File: src/rtl/uart_report_scheduler.sv
// uart_report_scheduler: periodic XADC sample -> uart_temp_tx report sequencer
// Ports: clk/rst (sync active-high), enable runs the report timer; sample_req/sample_valid/
// sample_temp_x100 talk to the XADC reader; tx_start/tx_temp_x100/tx_busy talk to uart_temp_tx;
// report_cnt (wrapping), timeout_cnt (saturating) and alarm are status.
// Define REPORT_ALARM_EN for the hysteresis alarm that shortens the period by FAST_DIV.
module uart_report_scheduler #(
  parameter int CLK_FREQ       = 100_000_000,
  parameter int PERIOD_MS      = 1000,
  parameter int SAMPLE_TIMEOUT = 1024,
  parameter int ALARM_HI_X100  = 8000,
  parameter int ALARM_LO_X100  = 7500,
  parameter int FAST_DIV       = 4
) (
  input  logic        clk,
  input  logic        rst,
  input  logic        enable,
  output logic        sample_req,
  input  logic        sample_valid,
  input  logic [31:0] sample_temp_x100,
  input  logic        tx_busy,
  output logic        tx_start,
  output logic [31:0] tx_temp_x100,
  output logic [15:0] report_cnt,
  output logic [7:0]  timeout_cnt,
  output logic        alarm
);
  localparam int PERIOD_CYC = CLK_FREQ / 1000 * PERIOD_MS;
  localparam int CW = $clog2(PERIOD_CYC + 1);
  localparam int TW = $clog2(SAMPLE_TIMEOUT + 1);
  typedef enum logic [2:0] {IDLE, REQ, WAIT_S, ISSUE, WAIT_HI, WAIT_LO} state_t;
  state_t state;
  logic [CW-1:0] cnt;
  logic [CW-1:0] term;
  logic [TW-1:0] timer;
  logic pending;
  logic tick;
  // a hysteresis band and a positive divisor are required for the alarm build to make sense
  if (ALARM_LO_X100 > ALARM_HI_X100 || FAST_DIV < 1) begin : g_bad_cfg
    $error("uart_report_scheduler: ALARM_LO_X100 must not exceed ALARM_HI_X100 and FAST_DIV must be >= 1");
  end
`ifdef REPORT_ALARM_EN
  assign term = alarm ? CW'(PERIOD_CYC / FAST_DIV - 1) : CW'(PERIOD_CYC - 1);
  always_ff @(posedge clk)
    if (rst) alarm <= 1'b0;
    else if (state == WAIT_S && sample_valid)
      alarm <= $signed(sample_temp_x100) >= ALARM_HI_X100 ? 1'b1 :
               $signed(sample_temp_x100) < ALARM_LO_X100 ? 1'b0 : alarm;
`else
  assign term = CW'(PERIOD_CYC - 1);
  assign alarm = 1'b0;
`endif
  // >= rather than == so a counter stranded above a freshly shortened period wraps at once
  assign tick = enable && cnt >= term;
  // start pulses are decoded from state; tx_start also gates on live busy so it can never overlap it
  assign sample_req = state == REQ;
  assign tx_start = state == ISSUE && !tx_busy;
  always_ff @(posedge clk) begin
    if (rst) begin
      state <= IDLE;
      cnt <= '0;
      pending <= 1'b0;
      timer <= '0;
      tx_temp_x100 <= '0;
      report_cnt <= '0;
      timeout_cnt <= '0;
    end else begin
      cnt <= tick || !enable ? '0 : cnt + CW'(1);
      pending <= enable && (tick || (pending && state != REQ));
      timer <= timer + TW'(1);
      case (state)
        IDLE: if (pending) state <= REQ;
        REQ: begin
          timer <= '0;
          state <= WAIT_S;
        end
        WAIT_S:
          if (sample_valid) begin
            tx_temp_x100 <= sample_temp_x100;
            state <= ISSUE;
          end else if (timer == TW'(SAMPLE_TIMEOUT - 1)) begin
            timeout_cnt <= timeout_cnt + 8'(timeout_cnt != 8'hFF);
            state <= IDLE;
          end
        ISSUE:
          if (!tx_busy) begin
            timer <= '0;
            state <= WAIT_HI;
          end
        WAIT_HI:
          if (tx_busy) begin
            report_cnt <= report_cnt + 16'd1;
            state <= WAIT_LO;
          end else if (timer == TW'(1)) state <= IDLE;
        WAIT_LO: if (!tx_busy) state <= IDLE;
        default: state <= IDLE;
      endcase
    end
  end
endmodule

File: config.mk
export PLATFORM = ihp-sg13g2
export DESIGN_NAME = uart_report_scheduler
export DESIGN_NICKNAME = d
export VERILOG_FILES = /design/src/rtl/uart_report_scheduler.sv
export SDC_FILE = /design/constraint.sdc
export NUM_CORES = 1
export LEC_CHECK = 0
export BUFFER_PORTS_ARGS = -buffer_cell sg13g2_buf_2
export CAP_MARGIN = 20
export CORE_MARGIN = 20
export CORE_UTILIZATION = 40
export CTS_BUF_LIST = sg13g2_buf_2
export DETAILED_ROUTE_END_ITERATION = 8
export GPL_TIMING_DRIVEN = 0
export PLACE_DENSITY = 0.6
export SLEW_MARGIN = 20
export SYNTH_ARGS = -nofsm -noshare
export SYNTH_HDL_FRONTEND = slang
export SYNTH_SLANG_ARGS = --single-unit
File: constraint.sdc
create_clock -name clk -period 1.5 [get_ports clk]
set_input_delay 0.075 -clock clk [delete_from_list [all_inputs] [get_ports clk]]
set_output_delay 0.075 -clock clk [all_outputs]
set_load 0.05 [all_outputs]
== Yosys cells after proc, flatten, opt, wreduce, memory -nomap -nowiden ==
Cells that the tools add are included.
Widths: inputs -> output; s select.

* Add/sub/neg operators: 4
* Magnitude comparators: 1
* Equality and inequality tests: 14
* Multiplexer cells: 10
* Bitwise operators: 1
* Reductions and logical operators: 14

{| class="wikitable"
|+ Operators by type and width
! kind !! number
|-
| $add 27x1->27 const B || 1
|-
| $ge 27x27->1 const B || 1
|-
| $pmux 11 s2 || 1
|-
| $mux 3 || 7
|-
| $pmux 3 s6 || 1
|-
| $add 16x1->16 const B || 1
|-
| $add 11x1->11 const B || 1
|-
| $eq 11x1->1 const B || 1
|-
| $eq 11x10->1 const B || 1
|-
| $mux 11 || 1
|-
| $add 8x1->8 || 1
|-
| $ne 8x8->1 const B || 1
|-
| $eq 3x2->1 const B || 2
|-
| $eq 3x3->1 const B || 2
|-
| $ne 2x2->1 const B || 3
|-
| $ne 3x3->1 const B || 2
|-
| $reduce_and 5->1 || 1
|-
| $logic_and 1x1->1 || 4
|-
| $reduce_and 2->1 || 2
|-
| $eq 3x1->1 const B || 1
|-
| $logic_not 3->1 || 1
|-
| $ne 3x1->1 const B || 1
|-
| $reduce_and 3->1 || 1
|-
| $logic_not 1->1 || 2
|-
| other kinds (3) || 4
|}

* Bits in registers: 98
* Bits of input ports: 37
* Output and inout bits: 59

== Logic depth before layout (Yosys ltp) ==
Gate-level depths: netlist (run 1).

* Depth in word-level cells: 4
* Mapped depth: 8
* Gate-level depth less buffers: 5

== Worst setup path before layout (run 1) ==
Ideal clock, no wire load.

* Path type: flip-flop to flip-flop
* Start point: register report_cnt[0]
* End point: register report_cnt[14]
* Setup time: 0.122 ns
* Data arrival time: 1.251 ns
* Setup slack: 0.127 ns
* Stages on the path, launching flop included: 7
* Buffers on the path: 1
* Period minus slack after synthesis: 1.373 ns
* Cells stage by stage: dfrbpq_1 -> nand2_2 -> nor4_2 -> nand4_1 -> buf_4 -> nor3_2 -> mux2_1

* Cells in the longest elaborated chain, start to end: 1

{| class="wikitable"
|+ RTL lines
! item !! line !! source
|-
| start, declared || 23 || <nowiki>output logic [15:0] report_cnt,</nowiki>
|-
| start signal, assigned || 91 || <nowiki>report_cnt <= report_cnt + 16'd1;</nowiki>
|-
| $add 16x1->16 || 91 ||
|}

No other way between the ends.
A chain may end at the register's enable or synchronous reset.

== Final worst setup path (run 1) ==
* Start point: input rst
* End point: register tx_temp_x100[27]

{| class="wikitable"
|+ RTL lines
! item !! line !! source
|-
| start, declared || 15 || <nowiki>input logic rst,</nowiki>
|-
| end signal, assigned || 78 || <nowiki>tx_temp_x100 <= sample_temp_x100;</nowiki>
|-
| end, declared || 22 || <nowiki>output logic [31:0] tx_temp_x100,</nowiki>
|}

No word-level cell between the ends.

==> impl_results.md, run 1 <==
- Post-DR wirelength/cell: roughly 22 um
- Top cells by area, synth: dfrbpq_1 (55%), nand2_1 (7.1%), nor2_1 (5.6%)
- Share of layout cells above drive strength 1: 0.174
- Most numerous cell in the Yosys netlist: dfrbpq_1
- Slew margin rel.: 0.890
- Clock Sinks: 98
- Cells on worst reg2reg path: 8
- H-Tree Depth: 4
- Grt ovf: 0
- Beginning of the worst hold path: sample_valid
- Site Rows: 38
- Max-fanout violation count: 1
- WHS: roughly 0.062 ns
- Ports: 96
- Setup Slack @ Placement: -0.219 ns
- Setup slack, reg-to-reg: 0.15 ns
- Drt total wl: 17.6 mm
- Type of the worst min-delay path: in2reg
- Slowest stage delay, CP: around 0.34 ns
- Synth Cell Area: a little under 9000 um^2
- Number of global-route vias before repair: 4277
- Pwr Density: 469 nW/um^2
- CP Launch Type: input port
- Number of remaining DRC errors: 0
- Cell variety after synth: 35
- Drt via density: 5.05
- Die Wd: 188 um
- WP data required: 1.73 ns
- Max Fclk: 0.709 GHz
- Root buf cell: buf_2
- TAP cells: 0
- Peak VDD IR: 0.00530 V
- Filler cells: between 1000 and 1500
- Post-route setup TNS: 0 ns
- Arr. time, crit path: about 1.6 ns
- CP endpoint kind: flop
- Reg2Reg Launch Point: state[1]$_SDFFE_PP0P_
- Synthesized instance count: 517
- Syn avg cell area: 16.9 um^2
- Synthesized flop and latch total: between 90 and 100
- Main synth FF type: dfrbpq_1
- Critical path fanouts, max: 8
- Largest net degree at the start of global routing: 17
- Worst path cell trace: dlygate4sd3_1 > buf_2 > buf_1 > buf_1 > buf_1 > buf_1 > buf_1 > buf_1 > a21oi_1
- Initial antenna violation count: 0
- Worst-margin pin slew: 0.277 ns
- CTS tree: done
- Detailed placement HPWL: 13.7 mm
- CP dominant cell by count: buf_1
- Global-route wire length before repair: 28.0 mm
- Worst skew pair latency: around 0.36 ns
- First-pass iteration count of the detailed router: 4
- Worst path bufs/invs: 8
- Die H: 188 um
- Total track usage: 0.0687
- Via count: 4053
- WS Path Type: in2reg
- Core Area: 21200 um^2
- Final Setup Violations: 0
- Status: complete, but fails checks
- Final ANT Viol Nets: 0
- Design Power: 5.31 mW
- IO Port Bufs: 94
- Number of max-cap violations: 0
- Failing checks: max-fanout violations
- Cell family with most CP delay: buffers and inverters
- Worst setup margin: 0.0890 ns
- Reg2reg end: report_cnt[14]$_SDFFE_PP0P_
- Final Hold Vio Count: 0
- Area leader, netlist: dfrbpq_1
- Die ar.: 35300 um^2
- Final slew viol count: 0
- Top cell type's share of synthesized area: 0.549
- Critical-path top delay cell: dlygate4sd3_1
- Num CTS Buffers: 17
- Nets: around 830
- Synth cell count leaders: dfrbpq_1 (98), nand2_1 (85), nor2_1 (67)
- Starting Density: 0.413
- Starting DRT DRC Count: 201
- Post-synthesis sequential area ratio: 0.549
- Gpl congestion: around 0.54
- Yosys warnings: 1
- LEAKAGE: 656 nW
- Reg clk slew, reported paths: 0.07 ns
- Diode count: 0
- Tmin final: 1.41 ns
- Critical path launch point: rst
- Final period util: 0.941
- Skew final: 0.0154 ns
- WHS Path Cells: 5
- RSZ-0062 raised after global routing: no
- Syn-to-layout area delta: 29.7%
- Hold Path End: state[0]$_SDFFE_PP0P_
- Max clock buf depth: 2
==> worst max path at each step <==
| stage | slack (ns) | to | cells after the start |
|---|---|---|---|
| 6_report | 0.09 | tx_temp_x100[27]$_SDFFE_PP0P_ | 9 |
| 5_1_grt | 0.003 | cnt[19]$_SDFF_PP0_ | 9 |
| 4_1_cts | 0.005 | tx_temp_x100[21]$_SDFFE_PP0P_ | 10 |
| 3_5_place_dp | -0.22 | report_cnt[14]$_SDFFE_PP0P_ | 9 |
| 3_3_place_gp | -0.05 | report_cnt[14]$_SDFFE_PP0P_ | 7 |
| 2_1_floorplan | 0.13 | report_cnt[14]$_SDFFE_PP0P_ | 6 |
==> kinds of logic (layout without fill, tap and decap cells) <==
family | after synthesis | in the layout | synth area share
muxes | 1 | 1 | 0.00208
buffers and inverters | 52 | 241 | 0.0473
DFF | 98 | 98 | 0.549
AOI/OAI and AO/OA | 55 | 55 | 0.0590
xor gates and xnor gates | 50 | 50 | 0.0831
other | 2 | 99 | 0.00166
and+or+nand+nor | 259 | 259 | 0.257
==> flip-flops by register name, indices dropped and copies added (netlist names) <==
name	cells
cnt	27
pending	1
report_cnt	16
state	3
timeout_cnt	8
timer	11
tx_temp_x100	32
==> cell usage in the layout (no fill, tap or decap), drive strengths merged <==
cell         instances
a21o                 2
a21oi               41
a221oi               1
a22oi                2
and2                11
and3                 1
and4                 8
buf                178
dfrbpq              98
dlygate4sd3         34
inv                 29
mux2                 1
nand2               86
nand2b               8
nand3               15
nand3b               1
nand4               22
nor2                67
nor2b                7
nor3                13
nor4                12
o21ai                9
or2                  5
or3                  1
or4                  2
tiehi               98
tielo                1
xnor2               20
xor2                30
==> worst register-to-register path, delay by kind of cell, from the launching register on <==
kind | cells | stage delay [ns]
muxes | 1 | 0.17
DFF | 1 | 0.23
buffers and inverters | 3 | 0.34
and+or+nand+nor | 4 | 0.53
==> what timing repair did <==
| action | CTS | global route |
|---|---|---|
| hold buffers | 34 | 0 |
| endpoints found under the setup margin | 43 | 57 |
| pin swaps | 2 | 4 |
| endpoints found under the hold margin | 35 | 0 |
| setup buffers | 4 | 7 |
| gates resized for setup | 6 | 13 |
==> power by group <==
part / total (mW) / switching, mW / internal, mW
Combinational: 0.775 / 0.466 / 0.309
Sequential: 3.71 / 0.0485 / 3.66
Clock: 0.833 / 0.582 / 0.250
Total: 5.31 / 1.10 / 4.22
==> final cells by class <==
class | instances | area, um^2 | share of cell area
timing repair buffer | 159 | 1670 | 0.148
multi-input combinational | 365 | 3530 | 0.311
clock inverter | 14 | 76.2 | 0.00673
clock buffer | 17 | 154 | 0.0136
inverter | 15 | 81.6 | 0.00721
tie | 99 | 719 | 0.0634
sequential | 98 | 4800 | 0.424
buffer | 36 | 294 | 0.0259
==> per-stage QoR <==
stage          instance area (um^2)   util  instances
5_1_grt                       11300  0.535        803
2_1_floorplan                  9440      -        614
4_1_cts                       11300  0.532        797
6_report                      11300  0.535        803
3_5_place_dp                  10400  0.493        728
3_3_place_gp                  10300  0.486        708
==> metal layers <==
| metal | up-vias | global-route usage | routed length, um |
|---|---|---|---|
| Metal3 | 32 | 0.100 | 7090 |
| Metal5 | - | 0 | 0 |
| Metal2 | 1778 | 0.184 | 10200 |
| Metal4 | 0 | 0 | 301 |
| Metal1 | 2243 | - | - |
Note: power is estimated with default switching activity, not from simulation.
==> run 2: changes to the inputs <==
--- a/config.mk
+++ b/config.mk
@@ -5,6 +5,7 @@
 export SDC_FILE = /design/constraint.sdc
 export NUM_CORES = 1
 export LEC_CHECK = 0
+export ABC_AREA = 1
 export BUFFER_PORTS_ARGS = -buffer_cell sg13g2_buf_2
 export CAP_MARGIN = 20
 export CORE_MARGIN = 20
==> impl_results.md, run 2 <==
- Reg clk slew, reported paths: 0.08 ns (was 0.07 ns)
- Global-route wire length before repair: 28.4 mm (was 28.0 mm)
- Critical path launch point: cnt[1]$_SDFF_PP0_ (was rst)
- Register area: 4820 um^2 (was 4800 um^2)
- Final ANT Viol Nets: 0 (unchanged)
- Grt ovf: 0 (unchanged)
- Number of max-cap violations: 0 (unchanged)
- Starting Density: 0.415 (was 0.413)
- WHS: 0.0595 ns (was 0.0622 ns)
- Cell variety after synth: 28 (was 35)
- Drt via density: 4.89 (was 5.05)
- Beginning of the worst hold path: tx_busy (was sample_valid)
- TAP cells: 0 (unchanged)
- LEAKAGE: 554 nW (was 656 nW)
- Filler cells: 1120 (was 1229)
- Post-synthesis sequential area ratio: 0.575 (was 0.549)
- Root buf cell: buf_2 (unchanged)
- Cell family with most CP delay: simple AND/OR/NAND/NOR gates (was buffers and inverters)
- WS Path Type: reg2reg (was in2reg)
- Finished Layout Cells: 905 (was 803)
- Setup Slack @ Placement: -0.303 ns (was -0.219 ns)
- Type of the worst min-delay path: in2reg (unchanged)
- Compound-Gate Fraction of Synth Area: 0.101 (was 0.0590)
- RSZ-0062 raised after global routing: yes (was no)
- Final period util: 1.04 (was 0.941)
- Synth cell count leaders: dfrbpq_1 (98), inv_1 (80), nor2_1 (61) (was dfrbpq_1 (98), nand2_1 (85), nor2_1 (67))
- Peak VDD IR: 0.00798 V (was 0.00530 V)
- Die H: 184 um (was 188 um)
- Area leader, netlist: dfrbpq_1 (unchanged)
- Largest family of logic cells by synthesized area: simple AND/OR/NAND/NOR gates (unchanged)
- Detailed placement HPWL: 12.3 mm (was 13.7 mm)
- Yosys warnings: 1 (unchanged)
- Synthesized flop and latch total: 98 (unchanged)
- Starting DRT DRC Count: 189 (was 201)
- Pwr Density: 478 nW/um^2 (was 469 nW/um^2)
- First-pass iteration count of the detailed router: 4 (unchanged)
- WP data required: 1.73 ns (about the same)
- Slew margin rel.: 0.880 (was 0.890)
- Final instance area: 12100 um^2 (was 11300 um^2)
- Top cells by area, synth: dfrbpq_1 (58%), a21oi_1 (5.7%), nor3_1 (5.4%) (was dfrbpq_1 (55%), nand2_1 (7.1%), nor2_1 (5.6%))
- CP endpoint kind: flop (unchanged)
- Number of global-route vias before repair: 4461 (was 4277)
- Failing checks: max-fanout violations, negative setup slack (was max-fanout violations)
- Arr. time, crit path: 1.79 ns (was 1.64 ns)
- IO Port Bufs: 93 (was 94)
- Num CTS Buffers: 17 (unchanged)
- Placed cell areas: 10000 um^2 (was 10400 um^2)
- Worst setup margin: -0.0564 ns (was 0.0890 ns)
- Area of the multi-input gates: 3300 um^2 (was 3530 um^2)
- Largest register FFs: 32 (unchanged)
- CP Launch Type: flop (was input port)
- Nets: 930 (was 828)
- Commonest non-fill, non-tap cell in the layout: buf_2 (unchanged)
- Skew final: 0.00857 ns (was 0.0154 ns)
- Reg2Reg Launch Point: cnt[1]$_SDFF_PP0_ (was state[1]$_SDFFE_PP0P_)
- Syn-to-layout area delta: 45.4% (was 29.7%)
- Post-synthesis xor/xnor area fraction: 0.0139 (was 0.0831)
- Ports: 96 (unchanged)
- Main synth FF type: dfrbpq_1 (unchanged)
- Die Wd: 184 um (was 188 um)
- Most numerous cell in the Yosys netlist: dfrbpq_1 (unchanged)
- Post-synthesis simple-gate area fraction: 0.237 (was 0.257)
- Util after Layout: 0.603 (was 0.535)
- Site Rows: 37 (was 38)
- Largest register by flop count: tx_temp_x100 (unchanged)
- Worst-margin pin slew: 0.302 ns (was 0.277 ns)
- Tmin final: 1.56 ns (was 1.41 ns)
- Core Area: 20100 um^2 (was 21200 um^2)
- Post-DR wirelength/cell: 20.0 um (was 21.9 um)
- H-Tree Depth: 4 (unchanged)
- Drt total wl: 18.1 mm (was 17.6 mm)
- Largest regs: tx_temp_x100: 32 flops, cnt: 27 flops, report_cnt: 16 flops (unchanged)
- Worst path cell trace: nand3_1 > nor3_2 > nand4_1 > nor3_2 > nand4_1 > buf_4 > nor2_2 > nand3_1 > buf_4 > nor2_2 > nand2_1 > nand2_1 > nor2b_1 (was dlygate4sd3_1 > buf_2 > buf_1 > buf_1 > buf_1 > buf_1 > buf_1 > buf_1 > a21oi_1)
- Slowest stage delay, CP: 0.22 ns (was 0.34 ns)
- Worst skew pair latency: 0.34 ns (was 0.36 ns)
- Synthesized instance count: 529 (was 517)
- Most frequent cells in the layout: buf_2 (125), buf_1 (115), tiehi (98) (was buf_2 (123), tiehi (98), dfrbpq_1 (97))
- Gpl congestion: 0.494 (was 0.539)
- Via count: 4422 (was 4053)
- Post-route setup TNS: -0.435 ns (was 0 ns)
- Dpl cells: 735 (was 728)
- Final slew viol count: 0 (unchanged)
- Final Setup Violations: 25 (was 0)
- Largest net degree at the start of global routing: 17 (unchanged)
- Design Power: 5.80 mW (was 5.31 mW)
- CTS tree: done (unchanged)
- Clock Sinks: 98 (unchanged)
- Total track usage: 0.0723 (was 0.0687)
- Worst path bufs/invs: 2 (was 8)
- Syn avg cell area: 15.8 um^2 (was 16.9 um^2)
- Max clock buf depth: 2 (unchanged)
- Top cell type's share of synthesized area: 0.575 (was 0.549)
- Die ar.: 34000 um^2 (was 35300 um^2)
- Final Hold Vio Count: 0 (unchanged)
- Max-fanout violation count: 1 (unchanged)
- Diode count: 0 (unchanged)
- Max Fclk: 0.643 GHz (was 0.709 GHz)
- Status: complete, but fails checks (unchanged)
- Mux contribution to synthesized area: 0 (was 0.00208)
- Critical-path top delay cell: dfrbpq_1 (was dlygate4sd3_1)
- Number of remaining DRC errors: 0 (unchanged)
- Synth Cell Area: 8350 um^2 (was 8740 um^2)
- Critical path fanouts, max: 3 (was 8)
- Share of layout cells above drive strength 1: 0.259 (was 0.174)
- Initial antenna violation count: 0 (unchanged)
-- run 2: cell types whose count changed in the layout (fill, tap and decap cells not counted), moves of 18 or more --
| cell | change |
|---|---|
| inv_1 | +61 |
| xor2_1 | -28 |
| o21ai_1 | +29 |
| nand2_1 | -50 |
| nand2_2 | +23 |
| nor3_2 | +33 |
| buf_1 | +66 |
| nor2_1 | -18 |
-- run 2: cell type report --
cell class              instances  share of cell area
plain buffers                  18              0.0140
clock buffers                  17              0.0127
clock inverters                14             0.00628
inverters                      80              0.0365
multi-input cells             329               0.272
flip-flops and latches         98               0.397
tie cells                      99              0.0592
repair buffers                250               0.203
-- run 2: worst reg2reg max path, delay by kind of cell, from the launching register on --
| kind | cells | stage delay, ns |
|---|---|---|
| buf+inv | 2 | 0.23 |
| flops | 1 | 0.22 |
| simple gates | 11 | 1.03 |
-- run 2: worst paths after layout --
path / slack, ns / cells after the start / endpoint
setup / recovery: -0.06 / 13 / cnt[21]$_SDFF_PP0_
hold / removal: 0.06 / 5 / timer[9]$_SDFF_PP0_
setup reg to reg: -0.06 / 13 / cnt[21]$_SDFF_PP0_
hold reg to reg: 0.30 / 2 / tx_temp_x100[25]$_SDFFE_PP0P_
-- run 2: cell families (layout without fill, tap and decap cells) --
family / after synthesis / after routing
simple gates: 229 / 229
other cells: 2 / 99
compound gates: 92 / 92
buf+inv: 100 / 379
xor+xnor: 8 / 8
flops: 98 / 98
-- run 2: repair_timing --
action | in CTS | in global routing
setup buffers | 97 | 28
pin swaps | 24 | 29
endpoints found under the hold margin | 40 | 0
hold buffers | 34 | 0
resized for setup | 59 | 52
gates cloned | 0 | 0
setup endpoints to repair | 40 | 73
-- run 2: metal layers --
metal	track usage	vias up	share of wire	wire length, um
Metal5	0	-	0.0016	29
Metal4	0	2	0.016	291
Metal3	0.0970	48	0.38	6810
Metal2	0.205	1942	0.61	11000
Metal1	-	2430	-	-
-- run 2: power breakdown --
| part | switching [mW] | internal, mW | total, mW |
|---|---|---|---|
| logic | 0.724 | 0.393 | 1.12 |
| registers | 0.0792 | 3.79 | 3.87 |
| clock network | 0.563 | 0.250 | 0.813 |
==> run 3: changes to the inputs <==
--- a/config.mk
+++ b/config.mk
@@ -8,12 +8,13 @@
 export ABC_AREA = 1
 export BUFFER_PORTS_ARGS = -buffer_cell sg13g2_buf_2
 export CAP_MARGIN = 20
+export CORE_ASPECT_RATIO = 0.5
 export CORE_MARGIN = 20
 export CORE_UTILIZATION = 40
 export CTS_BUF_LIST = sg13g2_buf_2
 export DETAILED_ROUTE_END_ITERATION = 8
 export GPL_TIMING_DRIVEN = 0
-export PLACE_DENSITY = 0.6
+export PLACE_DENSITY = 0.58
 export SLEW_MARGIN = 20
 export SYNTH_ARGS = -nofsm -noshare
 export SYNTH_HDL_FRONTEND = slang
==> constraint.sdc (replaced) <==
create_clock -name clk -period 1.6 [get_ports clk]
set_input_delay 0.08 -clock clk [delete_from_list [all_inputs] [get_ports clk]]
set_output_delay 0.08 -clock clk [all_outputs]
set_load 0.05 [all_outputs]
==> impl_results.md, run 3 (synthesis gave the netlist of run 2 again) <==
- Initial antenna violation count: 0 (unchanged)
- Cell family with most CP delay: simple AND/OR/NAND/NOR gates (unchanged)
- Syn-to-layout area delta: 41.8% (was 45.4%)
- Failing checks: max-fanout violations (was max-fanout violations, negative setup slack)
- Grt ovf: 0 (unchanged)
- Metal2 GRT Util: 0.164 (was 0.205)
- Setup slack, reg-to-reg: 0.02 ns (was -0.06 ns)
- WHS: 0.0687 ns (was 0.0595 ns)
- Number of global-route vias before repair: 4447 (was 4461)
- Number of remaining DRC errors: 0 (unchanged)
- Die ar.: 34700 um^2 (was 34000 um^2)
- Util after Layout: 0.590 (was 0.603)
- Skew final: 0.0102 ns (was 0.00857 ns)
- Largest regs: tx_temp_x100: 32 flops, cnt: 27 flops, report_cnt: 16 flops (unchanged)
- Global-route wire length before repair: 26.9 mm (was 28.4 mm)
- Post-DR wirelength/cell: 19.6 um (was 20.0 um)
- CP Launch Type: flop (unchanged)
- Worst path bufs/invs: 3 (was 2)
- Clk pwr share: 0.145 (was 0.140)
- Grt Metal3 use: 0.109 (was 0.0970)
- WP data required: 1.83 ns (was 1.73 ns)
- RSZ-0062 raised after global routing: yes (unchanged)
- Nets: 910 (was 930)
- Max clock buf depth: 2 (unchanged)
- Die H: 142 um (was 184 um)
- First-pass iteration count of the detailed router: 4 (unchanged)
- Drt total wl: 17.3 mm (was 18.1 mm)
- Reg clk slew, reported paths: 0.07 ns (was 0.08 ns)
- Worst skew pair latency: 0.35 ns (was 0.34 ns)
- Site Rows: 26 (was 37)
- WHS Path Cells: 5 (unchanged)
- TAP cells: 0 (unchanged)
- Final Setup Violations: 0 (was 25)
- Max Fclk: 0.634 GHz (was 0.643 GHz)
- Worst-margin pin slew: 0.253 ns (was 0.302 ns)
- CP endpoint kind: flop (unchanged)
- Reg2reg end: cnt[2]$_SDFF_PP0_ (was cnt[21]$_SDFF_PP0_)
- Total track usage: 0.0665 (was 0.0723)
- Type of the worst min-delay path: in2reg (unchanged)
- Flop pwr share: 0.666 (was 0.667)
- Metal4 usage: 0 (unchanged)
- Reg2Reg Launch Point: cnt[1]$_SDFF_PP0_ (unchanged)
- Max-fanout violation count: 1 (unchanged)
- Final slew viol count: 0 (unchanged)
- Filler cells: 1124 (was 1120)
- Ports: 96 (unchanged)
- Most frequent cells in the layout: buf_2 (124), buf_1 (100), tiehi (98) (was buf_2 (125), buf_1 (115), tiehi (98))
- CP dominant cell by count: nand2_2
- Diode count: 0 (unchanged)
- Core Area: 20000 um^2 (was 20100 um^2)
- IO Port Bufs: 93 (unchanged)
- Worst path cell trace: nand3_1 > buf_1 > nor2_2 > nand3_1 > nor2b_1 > nor2_2 > nand2_2 > nand2_2 > nand2_2 > nand2_2 > nand2_2 > nand2_2 > nand2_2 > nand2_2 > nand2b_2 > buf_1 > buf_1 > nor3_1 (was nand3_1 > nor3_2 > nand4_1 > nor3_2 > nand4_1 > buf_4 > nor2_2 > nand3_1 > buf_4 > nor2_2 > nand2_1 > nand2_1 > nor2b_1)
- Net switching power: 1.29 mW (was 1.37 mW)
- Critical-path top delay cell: dfrbpq_2 (was dfrbpq_1)
- Switching Fraction: 0.236 (was 0.235)
- H-Tree Depth: 4 (unchanged)
- Status: complete, but fails checks (unchanged)
- Peak VDD IR: 0.00763 V (was 0.00798 V)
- Final Hold Vio Count: 0 (unchanged)
- Critical path fanouts, max: 3 (unchanged)
- Starting Density: 0.416 (was 0.415)
- Gr busiest metal: Metal2 (unchanged)
- Tmin final: 1.58 ns (was 1.56 ns)
- Combinational power share: 0.189 (was 0.193)
- Final period util: 0.986 (was 1.04)
- Largest register by flop count: tx_temp_x100 (unchanged)
- Cells on worst reg2reg path: 18 (was 13)
- Clock Sinks: 98 (unchanged)
- Num CTS Buffers: 17 (unchanged)
- Starting DRT DRC Count: 147 (was 189)
- Cell-internal power: 4.15 mW (was 4.44 mW)
- Gpl congestion: 0.458 (was 0.494)
- Hold Path End: timer[9]$_SDFF_PP0_ (unchanged)
- Pwr Density: 460 nW/um^2 (was 478 nW/um^2)
- Largest net degree at the start of global routing: 17 (unchanged)
- Arr. time, crit path: 1.81 ns (was 1.79 ns)
- WS Path Type: reg2reg (unchanged)
- Root buf cell: buf_2 (unchanged)
- Beginning of the worst hold path: tx_busy (unchanged)
- LEAKAGE: 566 nW (was 554 nW)
- Slew margin rel.: 0.899 (was 0.880)
- Die Wd: 244 um (was 184 um)
- Share of layout cells above drive strength 1: 0.234 (was 0.259)
- Final ANT Viol Nets: 0 (unchanged)
- Slowest stage delay, CP: 0.22 ns (about the same)
- Number of max-cap violations: 0 (unchanged)
- Largest register FFs: 32 (unchanged)
- Via count: 4254 (was 4422)
- CTS tree: done (unchanged)
- Detailed placement HPWL: 12.0 mm (was 12.3 mm)
- Commonest non-fill, non-tap cell in the layout: buf_2 (unchanged)
- Drt via density: 4.81 (was 4.89)
run 3: final cells by class:
type / count / area (um^2) / share of cell area
clock buffer: 17 / 154 / 0.0130
buffer: 19 / 194 / 0.0164
inverter: 80 / 437 / 0.0369
sequential: 98 / 4810 / 0.407
clock inverter: 14 / 76.2 / 0.00644
timing repair buffer: 229 / 2250 / 0.190
multi-input combinational: 329 / 3200 / 0.270
tie: 99 / 719 / 0.0607
run 3: timing repair:
action | CTS | global route
endpoints found under the hold margin | 37 | 0
setup endpoints to repair | 31 | 43
setup buffers | 59 | 36
hold buffers | 34 | 0
gates resized for setup | 29 | 56
pin swaps | 19 | 24
run 3: power groups by stage:
stage	logic (mW)	clock network [mW]	registers, mW
after floorplan	0.402	0	3.91
after global placement	0.892	0	3.69
after detailed placement	0.919	0	3.69
after CTS	0.967	0.835	3.62
after global routing	1.12	0.919	3.63
final	1.03	0.786	3.63
run 3: worst min-delay path, delay by kind of cell:
kind | cells | cell delay (ns)
buf+inv | 1 | 0.08
compound gates | 2 | 0.13
simple gates | 2 | 0.09
run 3: worst max path at each step:
stage	start	end	cells past startpoint
6_report	cnt[1]$_SDFF_PP0_	cnt[2]$_SDFF_PP0_	18
5_1_grt	cnt[1]$_SDFF_PP0_	cnt[2]$_SDFF_PP0_	18
4_1_cts	cnt[2]$_SDFF_PP0_	cnt[26]$_SDFF_PP0_	10
3_5_place_dp	cnt[0]$_SDFF_PP0_	cnt[23]$_SDFF_PP0_	9
3_3_place_gp	cnt[1]$_SDFF_PP0_	cnt[23]$_SDFF_PP0_	9
2_1_floorplan	timer[0]$_SDFF_PP0_	timeout_cnt[3]$_SDFFE_PP0P_	13
run 3: metrics by stage:
step	power, mW	TNS (ns)	std cells	setup WS [ns]	instance area, um^2
6_report	5.44	0	885	0.0221	11800
5_1_grt	5.67	-2.79	885	-0.123	11800
4_1_cts	5.42	-0.177	855	-0.0410	11300
3_5_place_dp	4.61	-3.71	735	-0.196	10000
3_3_place_gp	4.58	-2.32	719	-0.157	9900
2_1_floorplan	4.32	0	626	0.0892	9050
run 3: layer usage:
| layer | vias up | wire [um] |
|---|---|---|
| Metal5 | - | 0 |
| Metal4 | 0 | 212 |
| Metal3 | 42 | 7510 |
| Metal2 | 1820 | 9600 |
| Metal1 | 2392 | - |
